This design was run with a modified .lib file in place of the original IHP SG13G2 PDK's. Gate delays, capacitances and power were changed (see the excerpt below), so these are not the results of the original IHP SG13G2. The PDK's .lef, .gds and wire RC files are unchanged.

==> src/rtl/io_pad_ctrl_mc.sv <==
// Multi-core pad-ring controller: reset synchroniser, per-core straps and status,
// host halt/run request/acknowledge sequencer with ack timeout, and wake pulses.
module io_pad_ctrl_mc #(
    parameter int NUM_CORES       = 2,
    parameter int RST_SYNC_STAGES = 2,
    parameter int ARCNUM_BASE     = 0,
    parameter int TO_W            = 8,
    parameter int ACK_TIMEOUT     = 200
) (
    input  logic                   clk,
    input  logic                   erst_n,
    output logic                   rst_a,
    output logic                   orst_n,
    input  logic                   host_halt_req,
    input  logic                   host_run_req,
    input  logic [NUM_CORES-1:0]   host_core_mask,
    input  logic                   host_wake,
    output logic [NUM_CORES-1:0]   arc_halt_req_a,
    output logic [NUM_CORES-1:0]   arc_run_req_a,
    input  logic [NUM_CORES-1:0]   arc_halt_ack,
    input  logic [NUM_CORES-1:0]   arc_run_ack,
    output logic [NUM_CORES-1:0]   arc_wake_evt_a,
    input  logic [NUM_CORES-1:0]   sys_halt_r,
    input  logic [NUM_CORES-1:0]   sys_sleep_r,
    output logic [8*NUM_CORES-1:0] arcnum,
    output logic                   en,
    output logic                   test_mode,
    output logic                   ctrl_busy,
    output logic                   ctrl_done,
    output logic                   ctrl_timeout
);

    typedef enum logic [1:0] {IDLE, HALT_WAIT, RUN_WAIT, DONE} state_t;

    localparam logic [TO_W-1:0] TO_LAST = TO_W'(ACK_TIMEOUT - 1);

    logic [RST_SYNC_STAGES-1:0] sync_q;
    state_t                     state_q, state_d;
    logic [NUM_CORES-1:0]       pend_q, pend_d;
    logic [NUM_CORES-1:0]       halt_q, halt_d;
    logic [NUM_CORES-1:0]       run_q, run_d;
    logic [TO_W-1:0]            timer_q, timer_d;
    logic                       done_q, done_d;
    logic                       timeout_q, timeout_d;
    logic [NUM_CORES-1:0]       wake_q;

    // Async assert, sync release: a 1 must walk the whole chain before rst_a drops
    always_ff @(posedge clk or negedge erst_n) begin
        if (!erst_n) begin
            sync_q <= '0;
        end else begin
            sync_q <= {sync_q[RST_SYNC_STAGES-2:0], 1'b1};
        end
    end

    assign rst_a  = ~sync_q[RST_SYNC_STAGES-1];
    assign orst_n = sync_q[RST_SYNC_STAGES-1];

    for (genvar i = 0; i < NUM_CORES; i++) begin : g_arcnum
        assign arcnum[8*i +: 8] = 8'(ARCNUM_BASE + i);
    end

    assign en        = ~&sys_halt_r;
    assign test_mode = 1'b0;

    always_comb begin
        state_d   = state_q;
        pend_d    = pend_q;
        halt_d    = halt_q;
        run_d     = run_q;
        timer_d   = timer_q;
        done_d    = 1'b0;
        timeout_d = 1'b0;
        case (state_q)
            IDLE: begin
                timer_d = '0;
                if (host_halt_req) begin
                    pend_d  = host_core_mask;
                    halt_d  = host_core_mask;
                    state_d = (host_core_mask == '0) ? DONE : HALT_WAIT;
                end else if (host_run_req) begin
                    pend_d  = host_core_mask;
                    run_d   = host_core_mask;
                    state_d = (host_core_mask == '0) ? DONE : RUN_WAIT;
                end
            end
            HALT_WAIT, RUN_WAIT: begin
                // Acks on cores not pending are masked off by pend
                if (state_q == HALT_WAIT) begin
                    pend_d = pend_q & ~arc_halt_ack;
                    halt_d = halt_q & ~arc_halt_ack;
                end else begin
                    pend_d = pend_q & ~arc_run_ack;
                    run_d  = run_q & ~arc_run_ack;
                end
                if (pend_d == '0) begin
                    state_d = DONE;
                end else if (timer_q == TO_LAST) begin
                    pend_d    = '0;
                    halt_d    = '0;
                    run_d     = '0;
                    timeout_d = 1'b1;
                    state_d   = IDLE;
                end else begin
                    timer_d = timer_q + 1'b1;
                end
            end
            DONE: begin
                done_d  = 1'b1;
                timer_d = '0;
                state_d = IDLE;
            end
            default: state_d = IDLE;
        endcase
    end

    // Sequencer is held idle for as long as the synchronised reset is asserted
    always_ff @(posedge clk or negedge erst_n) begin
        if (!erst_n) begin
            state_q   <= IDLE;
            pend_q    <= '0;
            halt_q    <= '0;
            run_q     <= '0;
            timer_q   <= '0;
            done_q    <= 1'b0;
            timeout_q <= 1'b0;
        end else if (rst_a) begin
            state_q   <= IDLE;
            pend_q    <= '0;
            halt_q    <= '0;
            run_q     <= '0;
            timer_q   <= '0;
            done_q    <= 1'b0;
            timeout_q <= 1'b0;
        end else begin
            state_q   <= state_d;
            pend_q    <= pend_d;
            halt_q    <= halt_d;
            run_q     <= run_d;
            timer_q   <= timer_d;
            done_q    <= done_d;
            timeout_q <= timeout_d;
        end
    end

    always_ff @(posedge clk or negedge erst_n) begin
        if (!erst_n) begin
            wake_q <= '0;
        end else begin
            wake_q <= {NUM_CORES{host_wake}} & sys_sleep_r;
        end
    end

    assign arc_halt_req_a = halt_q;
    assign arc_run_req_a  = run_q;
    assign arc_wake_evt_a = wake_q;
    assign ctrl_busy      = (state_q != IDLE);
    assign ctrl_done      = done_q;
    assign ctrl_timeout   = timeout_q;

endmodule
==> config.mk <==
export PLATFORM = ihp-sg13g2
export DESIGN_NAME = io_pad_ctrl_mc
export DESIGN_NICKNAME = d
export VERILOG_FILES = /design/src/rtl/io_pad_ctrl_mc.sv
export SDC_FILE = /design/constraint.sdc
export NUM_CORES = 1
export LEC_CHECK = 0
export ABC_AREA = 1
export BUFFER_PORTS_ARGS = -buffer_cell sg13g2_buf_4
export CAP_MARGIN = 30
export CORE_MARGIN = 20
export CORE_UTILIZATION = 56
export CTS_CLUSTER_DIAMETER = 80
export DETAILED_ROUTE_END_ITERATION = 10
export LIB_FILES = /design/modified/sg13g2_stdcell_typ_1p20V_25C.lib
export PLACE_DENSITY = 0.93
export SLEW_MARGIN = 20
export SYNTH_ARGS = -nofsm -noshare
export SYNTH_HDL_FRONTEND = slang
export SYNTH_SLANG_ARGS = --single-unit
==> constraint.sdc <==
create_clock -name clk -period 1.7 [get_ports clk]
set_input_delay 0 -clock clk [delete_from_list [all_inputs] [get_ports clk]]
set_output_delay 0 -clock clk [all_outputs]
set_load 0.03 [all_outputs]
==> ihp-sg13g2_excerpts/config.mk <==
# From ihp-sg13g2/config.mk (excerpt)
# The design's config.mk overrides what is set with ?=.
export DONT_USE_CELLS += \
sg13g2_lgcp_1 \
sg13g2_sighold \
sg13g2_slgcp_1 \
sg13g2_dfrbp_2
export MIN_ROUTING_LAYER    ?= Metal2
export MAX_ROUTING_LAYER    ?= Metal5
==> ihp-sg13g2_excerpts/tech.lef <==
# From ihp-sg13g2/lef/sg13g2_tech.lef (excerpt)
LAYER Metal2
  TYPE ROUTING ;
  DIRECTION VERTICAL ;
  PITCH 0.48 ;
  WIDTH 0.20 ;
END Metal2
LAYER Metal3
  TYPE ROUTING ;
  DIRECTION HORIZONTAL ;
  PITCH 0.42 ;
  WIDTH 0.20 ;
END Metal3
LAYER Metal4
  TYPE ROUTING ;
  DIRECTION VERTICAL ;
  PITCH 0.48 ;
  WIDTH 0.20 ;
END Metal4
LAYER Metal5
  TYPE ROUTING ;
  DIRECTION HORIZONTAL ;
  PITCH 0.42 ;
  WIDTH 0.20 ;
END Metal5
# From ihp-sg13g2/lef/sg13g2_stdcell.lef (excerpt)
SITE CoreSite
  CLASS CORE ;
  SIZE 0.48 BY 3.78 ;
END CoreSite
==> ihp-sg13g2_excerpts/setRC.tcl <==
# From ihp-sg13g2/setRC.tcl (excerpt)
# kohm/um and pF/um, for estimates until the routed wires are extracted.
set_layer_rc -layer Metal2 -resistance 2.53519E-03 -capacitance 1.69121E-04
set_layer_rc -layer Metal3 -resistance 1.54329E-03 -capacitance 1.82832E-04
set_layer_rc -layer Metal4 -resistance 6.31424E-04 -capacitance 1.66454E-04
set_layer_rc -layer Metal5 -resistance 6.84051E-04 -capacitance 8.57431E-05
set_wire_rc -signal -resistance 2.07259E-03 -capacitance 1.73072E-04
set_wire_rc -clock -resistance 2.48603E-03 -capacitance 1.44812E-04
==> ihp-sg13g2_excerpts/modified/cells.lib <==
/* modified .lib (not the original values) */
/* Excerpt of the modified library that the flow read. It holds, for a selection of cell families,
   the type with the most instances after synthesis of run 1. Some cells of the worst setup path
   after layout of run 1 are included. Some of that path's arcs have their delay table, with only
   the index points near the path's slews and loads. The other tables are samples, cut to their
   first index points. Everything else is left out. */
/* /design/modified/sg13g2_stdcell_typ_1p20V_25C.lib (modified) */
library (sg13g2_stdcell_typ_1p20V_25C) {
  delay_model : table_lookup;
  capacitive_load_unit (1,pf);
  leakage_power_unit : "1pW";
  time_unit : "1ns";
  voltage_unit : "1V";
  nom_voltage : 1.2;
  power_lut_template (POWER_7x7ds1) {
    variable_1 : input_transition_time;
    variable_2 : total_output_net_capacitance;
  }
  lu_table_template (TIMING_DELAY_7x7ds1) {
    variable_1 : input_net_transition;
    variable_2 : total_output_net_capacitance;
  }
  power_lut_template (passive_POWER_7x1ds1) {
    variable_1 : input_transition_time;
  }
  cell (sg13g2_buf_1) {
    area : 7.2576;
    cell_leakage_power : 116.936;
    pin (X) {
      direction : "output";
      function : "A";
      timing () {
        related_pin : "A";
        timing_sense : positive_unate;
        timing_type : combinational;
        cell_rise (TIMING_DELAY_7x7ds1) {
          index_1 ("0.0186, 0.0966, 0.174");
          index_2 ("0.001, 0.0234, 0.039");
          values ( \
            "0.0367787, 0.0853331, 0.117579", \
            "0.061401, 0.110429, 0.142727", \
            "0.0768031, 0.126376, 0.158614" \
          );
        }
      }
    }
    pin (A) {
      direction : "input";
      capacitance : 0.00323665;
      rise_capacitance : 0.0032786;
      fall_capacitance : 0.00319469;
    }
  }
  cell (sg13g2_dfrbpq_1) {
    area : 48.9888;
    cell_leakage_power : 377.782;
    pin (Q) {
      direction : "output";
      function : "IQ";
      timing () {
        related_pin : "CLK";
        timing_sense : non_unate;
        timing_type : rising_edge;
        cell_rise (TIMING_DELAY_7x7ds1) {
          index_1 ("0.0186, 0.0966, 0.174");
          index_2 ("0.0234, 0.039");
          values ( \
            "0.150658, 0.180113", \
            "0.176597, 0.206131", \
            "0.19397, 0.223496" \
          );
        }
      }
    }
    pin (CLK) {
      direction : "input";
      capacitance : 0.00282507;
      rise_capacitance : 0.00302874;
      fall_capacitance : 0.00258746;
      internal_power () {
        rise_power (passive_POWER_7x1ds1) {
          index_1 ("0.0186, 0.0966, 0.174");
          values ( \
            "0.00718042, 0.00692933, 0.00694648" \
          );
        }
      }
    }
    pin (D) {
      direction : "input";
      capacitance : 0.00144801;
      rise_capacitance : 0.00143772;
      fall_capacitance : 0.00145831;
    }
    pin (RESET_B) {
      direction : "input";
      capacitance : 0.00518839;
      rise_capacitance : 0.00519852;
      fall_capacitance : 0.00517995;
    }
    ff (IQ,IQN) {
      clear : "RESET_B'";
      clocked_on : "CLK";
      next_state : "D";
    }
  }
  cell (sg13g2_inv_1) {
    area : 5.4432;
    cell_leakage_power : 71.8236;
    pin (Y) {
      direction : "output";
      function : "!(A)";
      internal_power () {
        related_pin : "A";
        rise_power (POWER_7x7ds1) {
          index_1 ("0.0186, 0.0966");
          index_2 ("0.001, 0.0234");
          values ( \
            "0.00104768, 0.00134725", \
            "0.00104736, 0.00118049" \
          );
        }
      }
    }
    pin (A) {
      direction : "input";
      capacitance : 0.00367034;
      rise_capacitance : 0.00373658;
      fall_capacitance : 0.00360411;
    }
  }
  cell (sg13g2_inv_2) {
    area : 7.2576;
    pin (Y) {
      direction : "output";
      function : "!(A)";
      timing () {
        related_pin : "A";
        timing_sense : negative_unate;
        timing_type : combinational;
        cell_rise (TIMING_DELAY_7x7ds1) {
          index_1 ("0.174, 0.3294");
          index_2 ("0.001, 0.0468, 0.078");
          values ( \
            "0.0396734, 0.153701, 0.202065", \
            "0.0484553, 0.203604, 0.264534" \
          );
        }
      }
    }
    pin (A) {
      direction : "input";
      capacitance : 0.00726385;
      rise_capacitance : 0.00739379;
      fall_capacitance : 0.00713389;
    }
  }
  cell (sg13g2_inv_4) {
    area : 10.8864;
    pin (Y) {
      direction : "output";
      function : "!(A)";
      timing () {
        related_pin : "A";
        timing_sense : negative_unate;
        timing_type : combinational;
        cell_rise (TIMING_DELAY_7x7ds1) {
          index_1 ("0.0186, 0.0966");
          index_2 ("0.001, 0.0936");
          values ( \
            "0.0160416, 0.0810332", \
            "0.0298234, 0.121751" \
          );
        }
      }
    }
    pin (A) {
      direction : "input";
      capacitance : 0.014363;
      rise_capacitance : 0.0146205;
      fall_capacitance : 0.0141053;
    }
  }
  cell (sg13g2_nand2_1) {
    area : 7.2576;
    cell_leakage_power : 60.1217;
    pin (Y) {
      direction : "output";
      function : "!(A*B)";
      internal_power () {
        related_pin : "B";
        rise_power (POWER_7x7ds1) {
          index_1 ("0.0186, 0.0966, 0.174");
          index_2 ("0.001, 0.0234");
          values ( \
            "0.00161125, 0.00173311", \
            "0.00148524, 0.00162067", \
            "0.00158133, 0.00156973" \
          );
        }
      }
    }
    pin (A) {
      direction : "input";
      capacitance : 0.00392486;
      rise_capacitance : 0.00398159;
      fall_capacitance : 0.00386814;
    }
    pin (B) {
      direction : "input";
      capacitance : 0.00405024;
      rise_capacitance : 0.0042106;
      fall_capacitance : 0.00388987;
    }
  }
  cell (sg13g2_nand2_2) {
    area : 10.8864;
    pin (Y) {
      direction : "output";
      function : "!(A*B)";
      timing () {
        related_pin : "A";
        timing_sense : negative_unate;
        timing_type : combinational;
        cell_fall (TIMING_DELAY_7x7ds1) {
          index_1 ("0.174, 0.3294");
          index_2 ("0.001, 0.0468");
          values ( \
            "0.0441354, 0.150265", \
            "0.0557249, 0.191564" \
          );
        }
      }
    }
    pin (A) {
      direction : "input";
      capacitance : 0.0076046;
      rise_capacitance : 0.00773054;
      fall_capacitance : 0.00747868;
    }
    pin (B) {
      direction : "input";
      capacitance : 0.00776986;
      rise_capacitance : 0.00809514;
      fall_capacitance : 0.00744457;
    }
  }
  cell (sg13g2_nand3_1) {
    area : 9.072;
    pin (Y) {
      direction : "output";
      function : "!(A*B*C)";
      timing () {
        related_pin : "A";
        timing_sense : negative_unate;
        timing_type : combinational;
        cell_fall (TIMING_DELAY_7x7ds1) {
          index_1 ("0.0186, 0.0966");
          index_2 ("0.001, 0.0234");
          values ( \
            "0.0320686, 0.131577", \
            "0.050677, 0.158469" \
          );
        }
      }
    }
    pin (A) {
      direction : "input";
      capacitance : 0.00391649;
      rise_capacitance : 0.00396541;
      fall_capacitance : 0.00386757;
    }
    pin (B) {
      direction : "input";
      capacitance : 0.00409291;
      rise_capacitance : 0.00423628;
      fall_capacitance : 0.00394954;
    }
    pin (C) {
      direction : "input";
      capacitance : 0.00405167;
      rise_capacitance : 0.00421634;
      fall_capacitance : 0.003887;
    }
  }
  cell (sg13g2_nor2_1) {
    area : 7.2576;
    cell_leakage_power : 62.1926;
    pin (Y) {
      direction : "output";
      function : "!(A+B)";
    }
    pin (A) {
      direction : "input";
      capacitance : 0.00346638;
      rise_capacitance : 0.00343389;
      fall_capacitance : 0.00349887;
    }
    pin (B) {
      direction : "input";
      capacitance : 0.00332773;
      rise_capacitance : 0.00341176;
      fall_capacitance : 0.00324369;
    }
  }
  cell (sg13g2_nor2_2) {
    area : 10.8864;
    pin (Y) {
      direction : "output";
      function : "!(A+B)";
      timing () {
        related_pin : "B";
        timing_sense : negative_unate;
        timing_type : combinational;
        cell_fall (TIMING_DELAY_7x7ds1) {
          index_1 ("0.0966, 0.174");
          index_2 ("0.0234, 0.039, 0.0648");
          values ( \
            "0.0844383, 0.106157, 0.137686", \
            "0.109478, 0.137259, 0.174951" \
          );
        }
      }
    }
    pin (A) {
      direction : "input";
      capacitance : 0.00661578;
      rise_capacitance : 0.00656366;
      fall_capacitance : 0.00666791;
    }
    pin (B) {
      direction : "input";
      capacitance : 0.00638892;
      rise_capacitance : 0.00655628;
      fall_capacitance : 0.00622156;
    }
  }
  cell (sg13g2_o21ai_1) {
    area : 9.072;
    cell_leakage_power : 81.0496;
    pin (Y) {
      direction : "output";
      function : "!((A1+A2)*B1)";
      timing () {
        related_pin : "A1";
        timing_sense : negative_unate;
        timing_type : combinational;
        cell_rise (TIMING_DELAY_7x7ds1) {
          index_1 ("0.0186, 0.0966, 0.174");
          index_2 ("0.001, 0.0234");
          values ( \
            "0.0621626, 0.207973", \
            "0.0886739, 0.23811", \
            "0.105912, 0.263901" \
          );
        }
      }
    }
    pin (A1) {
      direction : "input";
      capacitance : 0.00354013;
      rise_capacitance : 0.00363739;
      fall_capacitance : 0.00344287;
    }
    pin (A2) {
      direction : "input";
      capacitance : 0.00350763;
      rise_capacitance : 0.00370392;
      fall_capacitance : 0.00331134;
    }
    pin (B1) {
      direction : "input";
      capacitance : 0.00337011;
      rise_capacitance : 0.0034646;
      fall_capacitance : 0.00327562;
    }
  }
  cell (sg13g2_tiehi) {
    area : 7.2576;
    cell_leakage_power : 41.8076;
    pin (L_HI) {
      direction : "output";
      function : "1";
    }
  }
  cell (sg13g2_xnor2_1) {
    area : 14.5152;
    cell_leakage_power : 251.249;
    pin (Y) {
      direction : "output";
      function : "!(A^B)";
      timing () {
        related_pin : "A";
        timing_sense : non_unate;
        timing_type : combinational;
        cell_rise (TIMING_DELAY_7x7ds1) {
          index_1 ("0.0186, 0.0966");
          index_2 ("0.001, 0.0234, 0.039");
          values ( \
            "0.0582038, 0.199464, 0.295691", \
            "0.0876734, 0.233884, 0.330501" \
          );
        }
      }
    }
    pin (A) {
      direction : "input";
      capacitance : 0.00550935;
      rise_capacitance : 0.00554188;
      fall_capacitance : 0.00547683;
    }
    pin (B) {
      direction : "input";
      capacitance : 0.00498654;
      rise_capacitance : 0.00500742;
      fall_capacitance : 0.00496567;
    }
  }
}
The following results are with the modified .lib, not the original.
# Use of the excerpt's cells after synthesis of run 1
[synth_cells_by_type] lib_cell="nand2_1" count=68 area_um2=493.5
[synth_cells_by_type] lib_cell="inv_1" count=27 area_um2=147.0
[synth_cells_by_type] lib_cell="dfrbpq_1" count=22 area_um2=1077.8
[synth_cells_by_type] lib_cell="nand3_1" count=21 area_um2=190.5
[synth_cells_by_type] lib_cell="buf_1" count=17 area_um2=123.4
[synth_cells_by_type] lib_cell="o21ai_1" count=12 area_um2=108.9
[synth_cells_by_type] lib_cell="nor2_1" count=5 area_um2=36.3
[synth_cells_by_type] lib_cell="nand2_2" count=4 area_um2=43.5
[synth_cells_by_type] lib_cell="xnor2_1" count=2 area_um2=29.0
[synth_cells_by_type] lib_cell="inv_4" count=1 area_um2=10.9
[synth_cells_by_type] lib_cell="nor2_2" count=1 area_um2=10.9
[synth_cells_by_type] lib_cell="inv_2" count=1 area_um2=7.3
[synth_cells_by_type] lib_cell="tiehi" count=1 area_um2=7.3
[synth_cells_by_type] lib_cell="types not in the excerpt (5)" count=6 area_um2=59.9
[synth_cells_by_type] lib_cell="all cells" count=188 area_um2=2346.0

# Cell delays on the worst setup path of the routed design of run 1
# Loads are pin plus wire capacitance. Wire resistance can move a delay away from a plain table lookup.
[layout_path_start] path_type="reg2reg" launch_clock_arrival_ns=0.1500
[layout_path_arcs] lib_cell="dfrbpq_1" pins="CLK to Q" edges="rise to rise" wire_delay_in_ns=0.0000 input_slew_ns=0.0548 load_pF=0.0386 cell_delay_ns=0.1910
[layout_path_arcs] lib_cell="nor2_2" pins="B to Y" edges="rise to fall" wire_delay_in_ns=0.0008 input_slew_ns=0.1098 load_pF=0.0241 cell_delay_ns=0.0894
[layout_path_arcs] lib_cell="nor2b_2" pins="A to Y" edges="fall to rise" wire_delay_in_ns=0.0004 input_slew_ns=0.0590 load_pF=0.0450 cell_delay_ns=0.1737
[layout_path_arcs] lib_cell="nand2_2" pins="A to Y" edges="rise to fall" wire_delay_in_ns=0.0004 input_slew_ns=0.1946 load_pF=0.0149 cell_delay_ns=0.0790
[layout_path_arcs] lib_cell="inv_4" pins="A to Y" edges="fall to rise" wire_delay_in_ns=0.0001 input_slew_ns=0.0593 load_pF=0.0222 cell_delay_ns=0.0412
[layout_path_arcs] lib_cell="nand3_1" pins="B to Y" edges="rise to fall" wire_delay_in_ns=0.0000 input_slew_ns=0.0342 load_pF=0.0382 cell_delay_ns=0.2069
[layout_path_arcs] lib_cell="inv_2" pins="A to Y" edges="fall to rise" wire_delay_in_ns=0.0007 input_slew_ns=0.2387 load_pF=0.0178 cell_delay_ns=0.0914
[layout_path_arcs] lib_cell="nand3_1" pins="A to Y" edges="rise to fall" wire_delay_in_ns=0.0002 input_slew_ns=0.0754 load_pF=0.0075 cell_delay_ns=0.0760
[layout_path_arcs] lib_cell="nand2_1" pins="A to Y" edges="fall to rise" wire_delay_in_ns=0.0001 input_slew_ns=0.0655 load_pF=0.0020 cell_delay_ns=0.0284
[layout_path_end] arrival_time_ns=1.1299 t_required_ns=1.7757 setup_slack_ns=0.6458

The following results are with the modified .lib, not the original.
==> results of run 1 <==
==> synth_stat cells <==
| cell type | instances | area share, % |
|---|---|---|
| nand2_1 | 68 | 21 |
| inv_1 | 27 | 6.3 |
| dfrbpq_1 | 22 | 46 |
| nand3_1 | 21 | 8.1 |
| buf_1 | 17 | 5.3 |
| o21ai_1 | 12 | 4.6 |
| nor2_1 | 5 | 1.5 |
| nand2_2 | 4 | 1.9 |
| nand4_1 | 2 | 0.93 |
| xnor2_1 | 2 | 1.2 |
| inv_2 | 1 | 0.31 |
| inv_4 | 1 | 0.46 |
| nand2b_1 | 1 | 0.39 |
| nor2_2 | 1 | 0.46 |
| nor2b_2 | 1 | 0.54 |
| nor3_1 | 1 | 0.39 |
| tiehi | 1 | 0.31 |
| tielo | 1 | 0.31 |
==> through the flow <==
stage	area [um^2]	cells	setup WS (ps)
2_1_floorplan	2460	204	793
3_3_place_gp	2750	217	736
3_5_place_dp	2750	217	681
4_1_cts	2890	229	640
5_1_grt	2890	229	551
6_report	2890	229	646
==> power by group through the flow <==
stage	sequential (W)	clock [W]	combinational (W)
finish	0.000595	0.000186	0.000555
global route	0.000603	0.000209	0.000610
CTS	0.000596	0.000190	0.000550
detailed placement	0.000602	0	0.000541
global placement	0.000599	0	0.000524
floorplan	0.000623	0	0.000344
==> sequential cells by signal (all words and copies together), names as in the netlist <==
name,count
sync_q,2
ctrl_timeout,1
arc_run_req_a,2
pend_q,2
timer_q,8
arc_wake_evt_a,2
state_q,2
arc_halt_req_a,2
ctrl_done,1
==> final cells by class <==
type	count	area (um^2)	area share (%)
flip-flops and latches	22	1080	37.3
multi-input cells	118	965	33.4
repair buffers	35	488	16.9
inverters	29	165	5.72
tie cells	18	131	4.53
clock buffers	7	59.9	2.07
==> cell families (layout without fill, tap and decap cells) <==
family          after synthesis  count (layout)  synth area share [%]
compound gates               12              12                  4.64
xor+xnor                      2               2                  1.24
buf+inv                      46              71                  12.3
flops                        22              22                  45.9
other cells                   2              18                 0.619
simple gates                104             104                  35.3
==> worst max-delay path: stages, from the launching register on <==
cell,delay [ps]
dfrbpq_1,190
nor2_2,90
nor2b_2,170
nand2_2,80
inv_4,40
nand3_1,210
inv_2,90
nand3_1,80
nand2_1,30
==> worst paths after layout <==
kind,startpoint,endpoint,slack (ps),cells after the start
max in group asynchronous,erst_n,timer_q[7],1110,4
min reg2reg,sync_q[0],sync_q[1],140,0
min in group asynchronous,erst_n,timer_q[4],250,2
min,host_core_mask[0],arc_halt_req_a[0],70,5
max,state_q[0],timer_q[4],650,8
max reg2reg,state_q[0],timer_q[4],650,8
==> layer usage <==
metal,vias to the layer above,global-route usage [%],part of all wire (%)
Metal1,642,-,-
Metal2,485,17.2,55
Metal3,49,8.60,40
Metal4,0,0.182,5.0
Metal5,-,0,0
==> results_tabular.tex, run 1 <==
\begin{tabular}{lr}
\hline
Metric & Value \\
\hline
\multicolumn{2}{l}{\textbf{Drt}} \\
Metal3 wire length & 1.84 mm \\
Routed WL & 4.60 mm \\
Via count & 1176 \\
Metal4 wire length & 231 um \\
Vias per inst & 5.14 \\
Antenna viol nets, final & 0 \\
Wire length on Metal2 & 2.53 mm \\
Mean routed wirelength per cell & 20.1 um \\
Residual DRC count & 0 \\
Iter 0 DRT Violations & 67 \\
Iteration count of the initial detailed-routing pass & 4 \\
\multicolumn{2}{l}{\textbf{GRT}} \\
Via count of the first global-routing pass & 1148 \\
Largest net degree at the start of global routing & 9 \\
Wire length of the first global-routing pass & 7.27 mm \\
Gr usage total & 6.19\% \\
Sum of overflow across all layers after global routing & 0 \\
Antenna violations before repair & 0 \\
\multicolumn{2}{l}{\textbf{Timing}} \\
Final period util & 62.0\% \\
Max-slew headroom at the worst pin & 90.5\% \\
Hold violation total from the final report & 0 \\
Final TNS setup & 0 ps \\
Final critical-path required period & 1050 ps \\
Final hold slack & 71.1 ps \\
Pins over their fanout limit & 0 \\
Worst setup skew after layout & 9.83 ps \\
Timing-limited maximum frequency & 949 MHz \\
RSZ-0062 raised after global routing & false \\
Final Max Slew Viols & 0 \\
Transition at the pin with the smallest max-transition slack & 239 ps \\
Final count of negative-setup-slack endpoints & 0 \\
\multicolumn{2}{l}{\textbf{Final layout}} \\
Number of filler instances in the final layout & 184 \\
Most frequent standard cell in the layout excluding fill and tap cells & nand2\_1 \\
Final \#Nets & 244 \\
Growth of design area from synthesis to finish & 23.0\% \\
Layout cell share with drive strength beyond 1 & 17.0\% \\
Most frequent cells in the layout & nand2\_1, inv\_1, buf\_4 \\
Number of inserted diodes & 0 \\
Final core utilization & 74.2\% \\
\multicolumn{2}{l}{\textbf{Pwr}} \\
Comb pwr share & 41.5\% \\
Worst voltage drop across the vdd grid & 10100 uV \\
Total power of the final layout & 0.00134 W \\
Static leakage power & 63.5 nW \\
Power density of the placed cells & 463 nW/um\^{}2 \\
Switching fraction of total power & 42.7\% \\
Cell internal pwr & 0.000765 W \\
Clock power frac & 14.0\% \\
Relative contribution of sequential cells to total power & 44.5\% \\
Net switching component of the power & 0.000571 W \\
\multicolumn{2}{l}{\textbf{Synthesis}} \\
Flip-flop and latch count after synthesis & 22 \\
Number of distinct library cells after synthesis & 18 \\
Fraction of the yosys area taken by sequential cells & 45.9\% \\
Post-Syn Area per Cell & 12.5 um\^{}2 \\
Synthesized instance count & 188 \\
Syn. warnings & 1 \\
Cell area after synthesis & 2350 um\^{}2 \\
\multicolumn{2}{l}{\textbf{Run}} \\
Max-cap check violation count & 0 \\
\multicolumn{2}{l}{\textbf{Clock tree}} \\
Clock tree from TritonCTS & built \\
Number of instances resized during post-cts repair & 0 \\
Post-CTS setup buffers & 0 \\
Clock transition at path regs & 50 ps \\
Number of buffers on the longest clock path & 2 \\
Clock network latency to the later pin of the worst-skew pair & 150 ps \\
Clock net sink count & 22 \\
Number of H-tree levels & 2 \\
Root buffer selected by CTS & buf\_2 \\
Post-CTS Hold Fix Bufs & 5 \\
Total clock buffers created by CTS & 5 \\
\multicolumn{2}{l}{\textbf{Die}} \\
Cell Rows & 16 \\
Floorplan die width & 105 um \\
Top-Level Pins & 44 \\
Floorplan core area & 3890 um\^{}2 \\
Starting utilization of the core area & 60.3\% \\
Tapcell count & 0 \\
Die Footprint & 11000 um\^{}2 \\
Die height & 105 um \\
\multicolumn{2}{l}{\textbf{Min path}} \\
Worst hold path type & in2reg \\
\multicolumn{2}{l}{\textbf{Worst setup path}} \\
Element type at the critical path start & flip-flop \\
Critical path arrival & 1130 ps \\
Worst endpoint required time & 1780 ps \\
Setup Crit Path Kind & reg2reg \\
Type of element capturing the critical path & flip-flop \\
Crit-path max FO & 8 \\
\multicolumn{2}{l}{\textbf{Placed design}} \\
Sum of net half-perimeters after detailed placement & 3.76 mm \\
Count of input and output buffers & 26 \\
Final Wtd Congestion & 0.548 \\
\multicolumn{2}{l}{\textbf{Run status}} \\
Status & finished clean \\
\hline
\end{tabular}
Power figures use the tool's default switching activity.
==> run 2, diff against run 1 <==
- CORE_UTILIZATION: 56 -> 47
- PLACE_DENSITY: 0.93 -> 0.84
- clock period: 1.7 -> 0.8 ns (I/O delays scaled with it)
The following results are with the modified .lib, not the original.
==> run 2 against run 1 <==
Effect of this change:
- the run now ends with setup timing unresolved
- core utilization decreased by 2.3 points
- combinational power increased to 2.8 times the previous value
- global-route usage decreased by 0.66 points
- largest cell class unchanged
==> results_tabular.tex, run 2 (synthesis results as in run 1) <==
\begin{tabular}{lr}
\hline
Metric & Value \\
\hline
\multicolumn{2}{l}{\textbf{Die}} \\
Cell Rows & 17 \\
Floorplan die width & 111 um \\
Tapcell count & 0 \\
Die Footprint & 12200 um\^{}2 \\
Top-Level Pins & 44 \\
Starting utilization of the core area & 52.1\% \\
Floorplan core area & 4500 um\^{}2 \\
Die height & 111 um \\
\multicolumn{2}{l}{\textbf{Final layout}} \\
Final \#Nets & 276 \\
Final core utilization & 71.9\% \\
Final instance area & 3240 um\^{}2 \\
Number of inserted diodes & 0 \\
Growth of design area from synthesis to finish & 38.0\% \\
Flip-flop count of the largest register, all copies and words added & 8 \\
Layout cell share with drive strength beyond 1 & 27.1\% \\
Most frequent standard cell in the layout excluding fill and tap cells & nand2\_1 \\
Most frequent cells in the layout & nand2\_1, buf\_1, buf\_4 \\
Most flops, register & timer\_q \\
\multicolumn{2}{l}{\textbf{GRT}} \\
Gr usage total & 5.53\% \\
Via count of the first global-routing pass & 1310 \\
Largest net degree at the start of global routing & 9 \\
Sum of overflow across all layers after global routing & 0 \\
Wire length of the first global-routing pass & 7.56 mm \\
Antenna violations before repair & 0 \\
\multicolumn{2}{l}{\textbf{Run status}} \\
Status & finished with violations \\
Failing checks & setup timing \\
\multicolumn{2}{l}{\textbf{Placed design}} \\
Count of input and output buffers & 26 \\
Final Wtd Congestion & 0.520 \\
Sum of net half-perimeters after detailed placement & 3.93 mm \\
Instance area at placement & 2940 um\^{}2 \\
\multicolumn{2}{l}{\textbf{Worst setup path}} \\
Critical path arrival & 870 ps \\
Crit-path max FO & 5 \\
Worst endpoint required time & 860 ps \\
Element type at the critical path start & flip-flop \\
Type of element capturing the critical path & flip-flop \\
Setup Crit Path Kind & reg2reg \\
\multicolumn{2}{l}{\textbf{Pwr}} \\
Static leakage power & 80.1 nW \\
Total power of the final layout & 0.00332 W \\
Worst voltage drop across the vdd grid & 12200 uV \\
Power density of the placed cells & 1030 nW/um\^{}2 \\
\multicolumn{2}{l}{\textbf{Drt}} \\
Routed WL & 4.98 mm \\
Via count & 1251 \\
Mean routed wirelength per cell & 19.0 um \\
Iter 0 DRT Violations & 61 \\
Vias per inst & 4.77 \\
Residual DRC count & 0 \\
Iteration count of the initial detailed-routing pass & 4 \\
Antenna viol nets, final & 0 \\
\multicolumn{2}{l}{\textbf{Clock tree}} \\
Root buffer selected by CTS & buf\_4 \\
Number of H-tree levels & 2 \\
Total clock buffers created by CTS & 5 \\
Number of buffers on the longest clock path & 2 \\
Clock tree from TritonCTS & built \\
Clock network latency to the later pin of the worst-skew pair & 140 ps \\
Clock transition at path regs & 30 ps \\
Clock net sink count & 22 \\
\multicolumn{2}{l}{\textbf{Timing}} \\
Post-route setup slack & -12.9 ps \\
Max-slew headroom at the worst pin & 93.4\% \\
RSZ-0062 raised after global routing & true \\
Hold violation total from the final report & 0 \\
Transition at the pin with the smallest max-transition slack & 166 ps \\
Timing-limited maximum frequency & 1230 MHz \\
Worst setup skew after layout & 4.58 ps \\
Pins over their fanout limit & 0 \\
Final Max Slew Viols & 0 \\
Final count of negative-setup-slack endpoints & 7 \\
Final period util & 102\% \\
Final critical-path required period & 813 ps \\
\multicolumn{2}{l}{\textbf{Min path}} \\
Worst hold path type & in2async \\
\multicolumn{2}{l}{\textbf{Run}} \\
Max-cap check violation count & 0 \\
\hline
\end{tabular}
run 2: cell type report:
cell class	count	area, um^2
inverter	29	181
multi-input combinational	118	1010
clock buffer	8	94.3
sequential	22	1090
tie	18	131
fill	218	1270
timing repair buffer	67	729
run 2: timing repair:
| action | CTS | global route |
|---|---|---|
| gates resized for setup | 4 | 22 |
| cloned | 0 | 0 |
| endpoints found under the setup margin | 13 | 16 |
| pin swaps | 2 | 8 |
| setup buffers | 2 | 7 |
| hold buffers | 4 | 0 |
| endpoints found under the hold margin | 2 | 0 |
run 2: critical path, cell delays in order (launching register included):
cell,delay [ps]
dfrbpq_2,140
buf_1,60
nand2_2,30
nor2b_2,140
nand2_2,70
inv_4,40
nand3_1,70
buf_4,80
inv_4,30
nand2_1,30
o21ai_1,40
run 2: per-layer routing:
metal,global-route usage [%],vias to the layer above,routed length [um]
Metal1,-,708,-
Metal2,14.2,520,2800
Metal3,8.64,23,2120
Metal4,0,0,63
Metal5,0,-,0
run 2: path summary, 6_finish.rpt:
| check | from | cells past startpoint | endpoint | slack, ps |
|---|---|---|---|---|
| setup / recovery | state_q[1] | 10 | timer_q[2] | -10 |
| hold / removal | erst_n | 1 | timer_q[2] | 10 |
| setup reg to reg | state_q[1] | 10 | timer_q[2] | -10 |
| hold reg to reg | sync_q[0] | 0 | sync_q[1] | 130 |
| max in group asynchronous | erst_n | 2 | ctrl_timeout | 590 |
| min in group clk | host_core_mask[0] | 5 | arc_run_req_a[0] | 60 |
run 2: metrics by stage:
step / setup slack (ps) / TNS (ps) / hold slack [ps] / std cells
floorplan: -39.9 / -298 / 61.7 / 204
global placement: -1.60 / -1.60 / 110 / 241
detailed placement: -19.0 / -98.4 / 112 / 241
CTS: 1.95 / 0 / 8.51 / 255
global route: -69.7 / -682 / 5.44 / 262
finish: -12.9 / -65.7 / 10.9 / 262
run 2: where the power goes:
part / total (W) / switching (W) / internal (W)
clock network: 0.000519 / 0.000254 / 0.000265
logic: 0.00153 / 0.000984 / 0.000549
registers: 0.00127 / 0.000133 / 0.00114
==> run 3, diff against run 2 <==
- MAX_ROUTING_LAYER: not set -> Metal4
The following results are with the modified .lib, not the original.
==> run 3 against run 2 <==
Effect of this change:
- the run still ends with setup timing unresolved
- sequential share of layout area did not move
- critical path depth did not move
- via count rose by 0.56%
- clock power barely moved
- critical path type unchanged
==> results_tabular.tex, run 3 (synthesis results as in run 1) <==
\begin{tabular}{lr}
\hline
Metric & Value \\
\hline
\multicolumn{2}{l}{\textbf{Drt}} \\
Vias per inst & 4.80 \\
Routed WL & 4.99 mm \\
Iteration count of the initial detailed-routing pass & 4 \\
Iter 0 DRT Violations & 56 \\
Residual DRC count & 0 \\
Antenna viol nets, final & 0 \\
Mean routed wirelength per cell & 19.0 um \\
Via count & 1258 \\
\multicolumn{2}{l}{\textbf{Timing}} \\
Post-route setup slack & -11.5 ps \\
Final Max Slew Viols & 0 \\
Final period util & 101\% \\
Transition at the pin with the smallest max-transition slack & 167 ps \\
Max-slew headroom at the worst pin & 93.3\% \\
Timing-limited maximum frequency & 1230 MHz \\
RSZ-0062 raised after global routing & true \\
Worst setup skew after layout & 4.67 ps \\
Final TNS setup & -52.5 ps \\
Final critical-path required period & 812 ps \\
Hold violation total from the final report & 0 \\
Pins over their fanout limit & 0 \\
Final count of negative-setup-slack endpoints & 7 \\
\multicolumn{2}{l}{\textbf{Worst setup path}} \\
End of the worst register-to-register path & timer\_q[2] \\
Type of element capturing the critical path & flip-flop \\
Number of stages on the worst setup path & 10 \\
Setup Crit Path Kind & reg2reg \\
Family of cells with the greatest summed delay on the critical path & simple AND/OR/NAND/NOR gates \\
Worst setup path startpoint & state\_q[1] \\
Startpoint of the worst register-to-register path & state\_q[1] \\
Cells along the critical path & buf\_1, nand2\_2, nor2b\_2, nand2\_2, inv\_4, nand3\_1, buf\_4, inv\_4, nand2\_1, o21ai\_1 \\
Crit-path max FO & 5 \\
Slowest CP cell & dfrbpq\_2 \\
Critical path arrival & 870 ps \\
Worst path bufs/invs & 4 \\
Delay contributed by the slowest stage of the critical path & 140 ps \\
Element type at the critical path start & flip-flop \\
Worst endpoint required time & 850 ps \\
Capturing element of the worst setup path & timer\_q[2] \\
Reg2Reg Setup Slack & -10 ps \\
Path depth of the worst reg2reg path & 10 \\
\multicolumn{2}{l}{\textbf{Clock tree}} \\
Clock transition at path regs & 30 ps \\
Number of buffers on the longest clock path & 2 \\
Number of H-tree levels & 2 \\
Total clock buffers created by CTS & 5 \\
Clock net sink count & 22 \\
Clock tree from TritonCTS & built \\
Clock network latency to the later pin of the worst-skew pair & 140 ps \\
Root buffer selected by CTS & buf\_4 \\
\multicolumn{2}{l}{\textbf{Final layout}} \\
Most frequent standard cell in the layout excluding fill and tap cells & nand2\_1 \\
Most frequent cells in the layout & nand2\_1, buf\_1, buf\_4 \\
Flip-flop count of the largest register, all copies and words added & 8 \\
Most flops, register & timer\_q \\
Growth of design area from synthesis to finish & 38.0\% \\
Final core utilization & 71.9\% \\
Final \#Nets & 276 \\
Number of inserted diodes & 0 \\
Number of standard cells in the final layout excluding fillers & 262 \\
Layout cell share with drive strength beyond 1 & 27.1\% \\
\multicolumn{2}{l}{\textbf{GRT}} \\
Via count of the first global-routing pass & 1316 \\
Largest net degree at the start of global routing & 9 \\
Wire length of the first global-routing pass & 7.58 mm \\
Sum of overflow across all layers after global routing & 0 \\
Antenna violations before repair & 0 \\
Gr usage total & 7.72\% \\
\multicolumn{2}{l}{\textbf{Placed design}} \\
Cell count after placement & 241 \\
Worst setup slack before clock tree synthesis & -19.0 ps \\
Final Wtd Congestion & 0.644 \\
Sum of net half-perimeters after detailed placement & 3.93 mm \\
Count of input and output buffers & 26 \\
\multicolumn{2}{l}{\textbf{Run status}} \\
Failing checks & setup timing \\
Status & finished with violations \\
\multicolumn{2}{l}{\textbf{Pwr}} \\
Power density of the placed cells & 1030 nW/um\^{}2 \\
Worst voltage drop across the vdd grid & 12200 uV \\
Static leakage power & 80.1 nW \\
\multicolumn{2}{l}{\textbf{Die}} \\
Top-Level Pins & 44 \\
Starting utilization of the core area & 52.1\% \\
Floorplan core area & 4500 um\^{}2 \\
Die height & 111 um \\
Floorplan die width & 111 um \\
Die Footprint & 12200 um\^{}2 \\
Tapcell count & 0 \\
Cell Rows & 17 \\
\multicolumn{2}{l}{\textbf{Min path}} \\
Worst hold path type & in2async \\
\multicolumn{2}{l}{\textbf{Run}} \\
Max-cap check violation count & 0 \\
\hline
\end{tabular}
## run 3: cell type report
| class | instances | area, um^2 |
|---|---|---|
| Clock buffer | 8 | 94.3 |
| Fill cell | 218 | 1270 |
| Inverter | 29 | 181 |
| Multi-Input combinational cell | 118 | 1010 |
| Sequential cell | 22 | 1090 |
| Tie cell | 18 | 131 |
| Timing Repair Buffer | 67 | 729 |
## run 3: routing by layer
layer | share of wire [%] | wire [um] | GRT usage, % | vias up
Metal5 | 0 | 0 | - | -
Metal4 | 1.3 | 64 | 0 | 0
Metal3 | 42 | 2110 | 8.64 | 24
Metal2 | 56 | 2810 | 14.2 | 526
Metal1 | - | - | - | 708
## run 3: worst reg2reg max path: cells and delay by family (launching register included)
family                 cells  stage delay (ps)
and+or+nand+nor            5              340
buffers and inverters      4              210
DFF                        1              140
AOI/OAI and AO/OA          1               40
## run 3: power by group
part,total (W),internal (W),switching [W]
Clock,0.000519,0.000265,0.000254
Combinational,0.00153,0.000549,0.000980
Sequential,0.00127,0.00114,0.000133
## run 3: stage by stage
| stage | power [W] | instance area (um^2) | hold slack [ps] |
|---|---|---|---|
| 3_3_place_gp | 0.00256 | 2940 | 110 |
| 4_1_cts | 0.00318 | 3120 | 8.51 |
| 3_5_place_dp | 0.00259 | 2940 | 112 |
| 6_report | 0.00332 | 3240 | 11.7 |
| 5_1_grt | 0.00351 | 3240 | 5.41 |
| 2_1_floorplan | 0.00206 | 2470 | 61.7 |
## run 3: worst min path at each step
stage	startpoint	to	slack, ps	cells past startpoint
floorplan	host_wake	arc_wake_evt_a[0]	60	2
global route	erst_n	timer_q[1]	5	1
detailed placement	sys_sleep_r[1]	arc_wake_evt_a[1]	110	3
global placement	sys_sleep_r[1]	arc_wake_evt_a[1]	110	3
CTS	erst_n	timer_q[2]	9	1
finish	erst_n	timer_q[2]	10	1
## run 3: what timing repair did
| action | in CTS | in global routing |
|---|---|---|
| endpoints found under the hold margin | 2 | 0 |
| hold buffers | 4 | 0 |
| resized for setup | 4 | 22 |
| endpoints found under the setup margin | 13 | 16 |
| setup buffers | 2 | 7 |
| pin swaps | 2 | 8 |
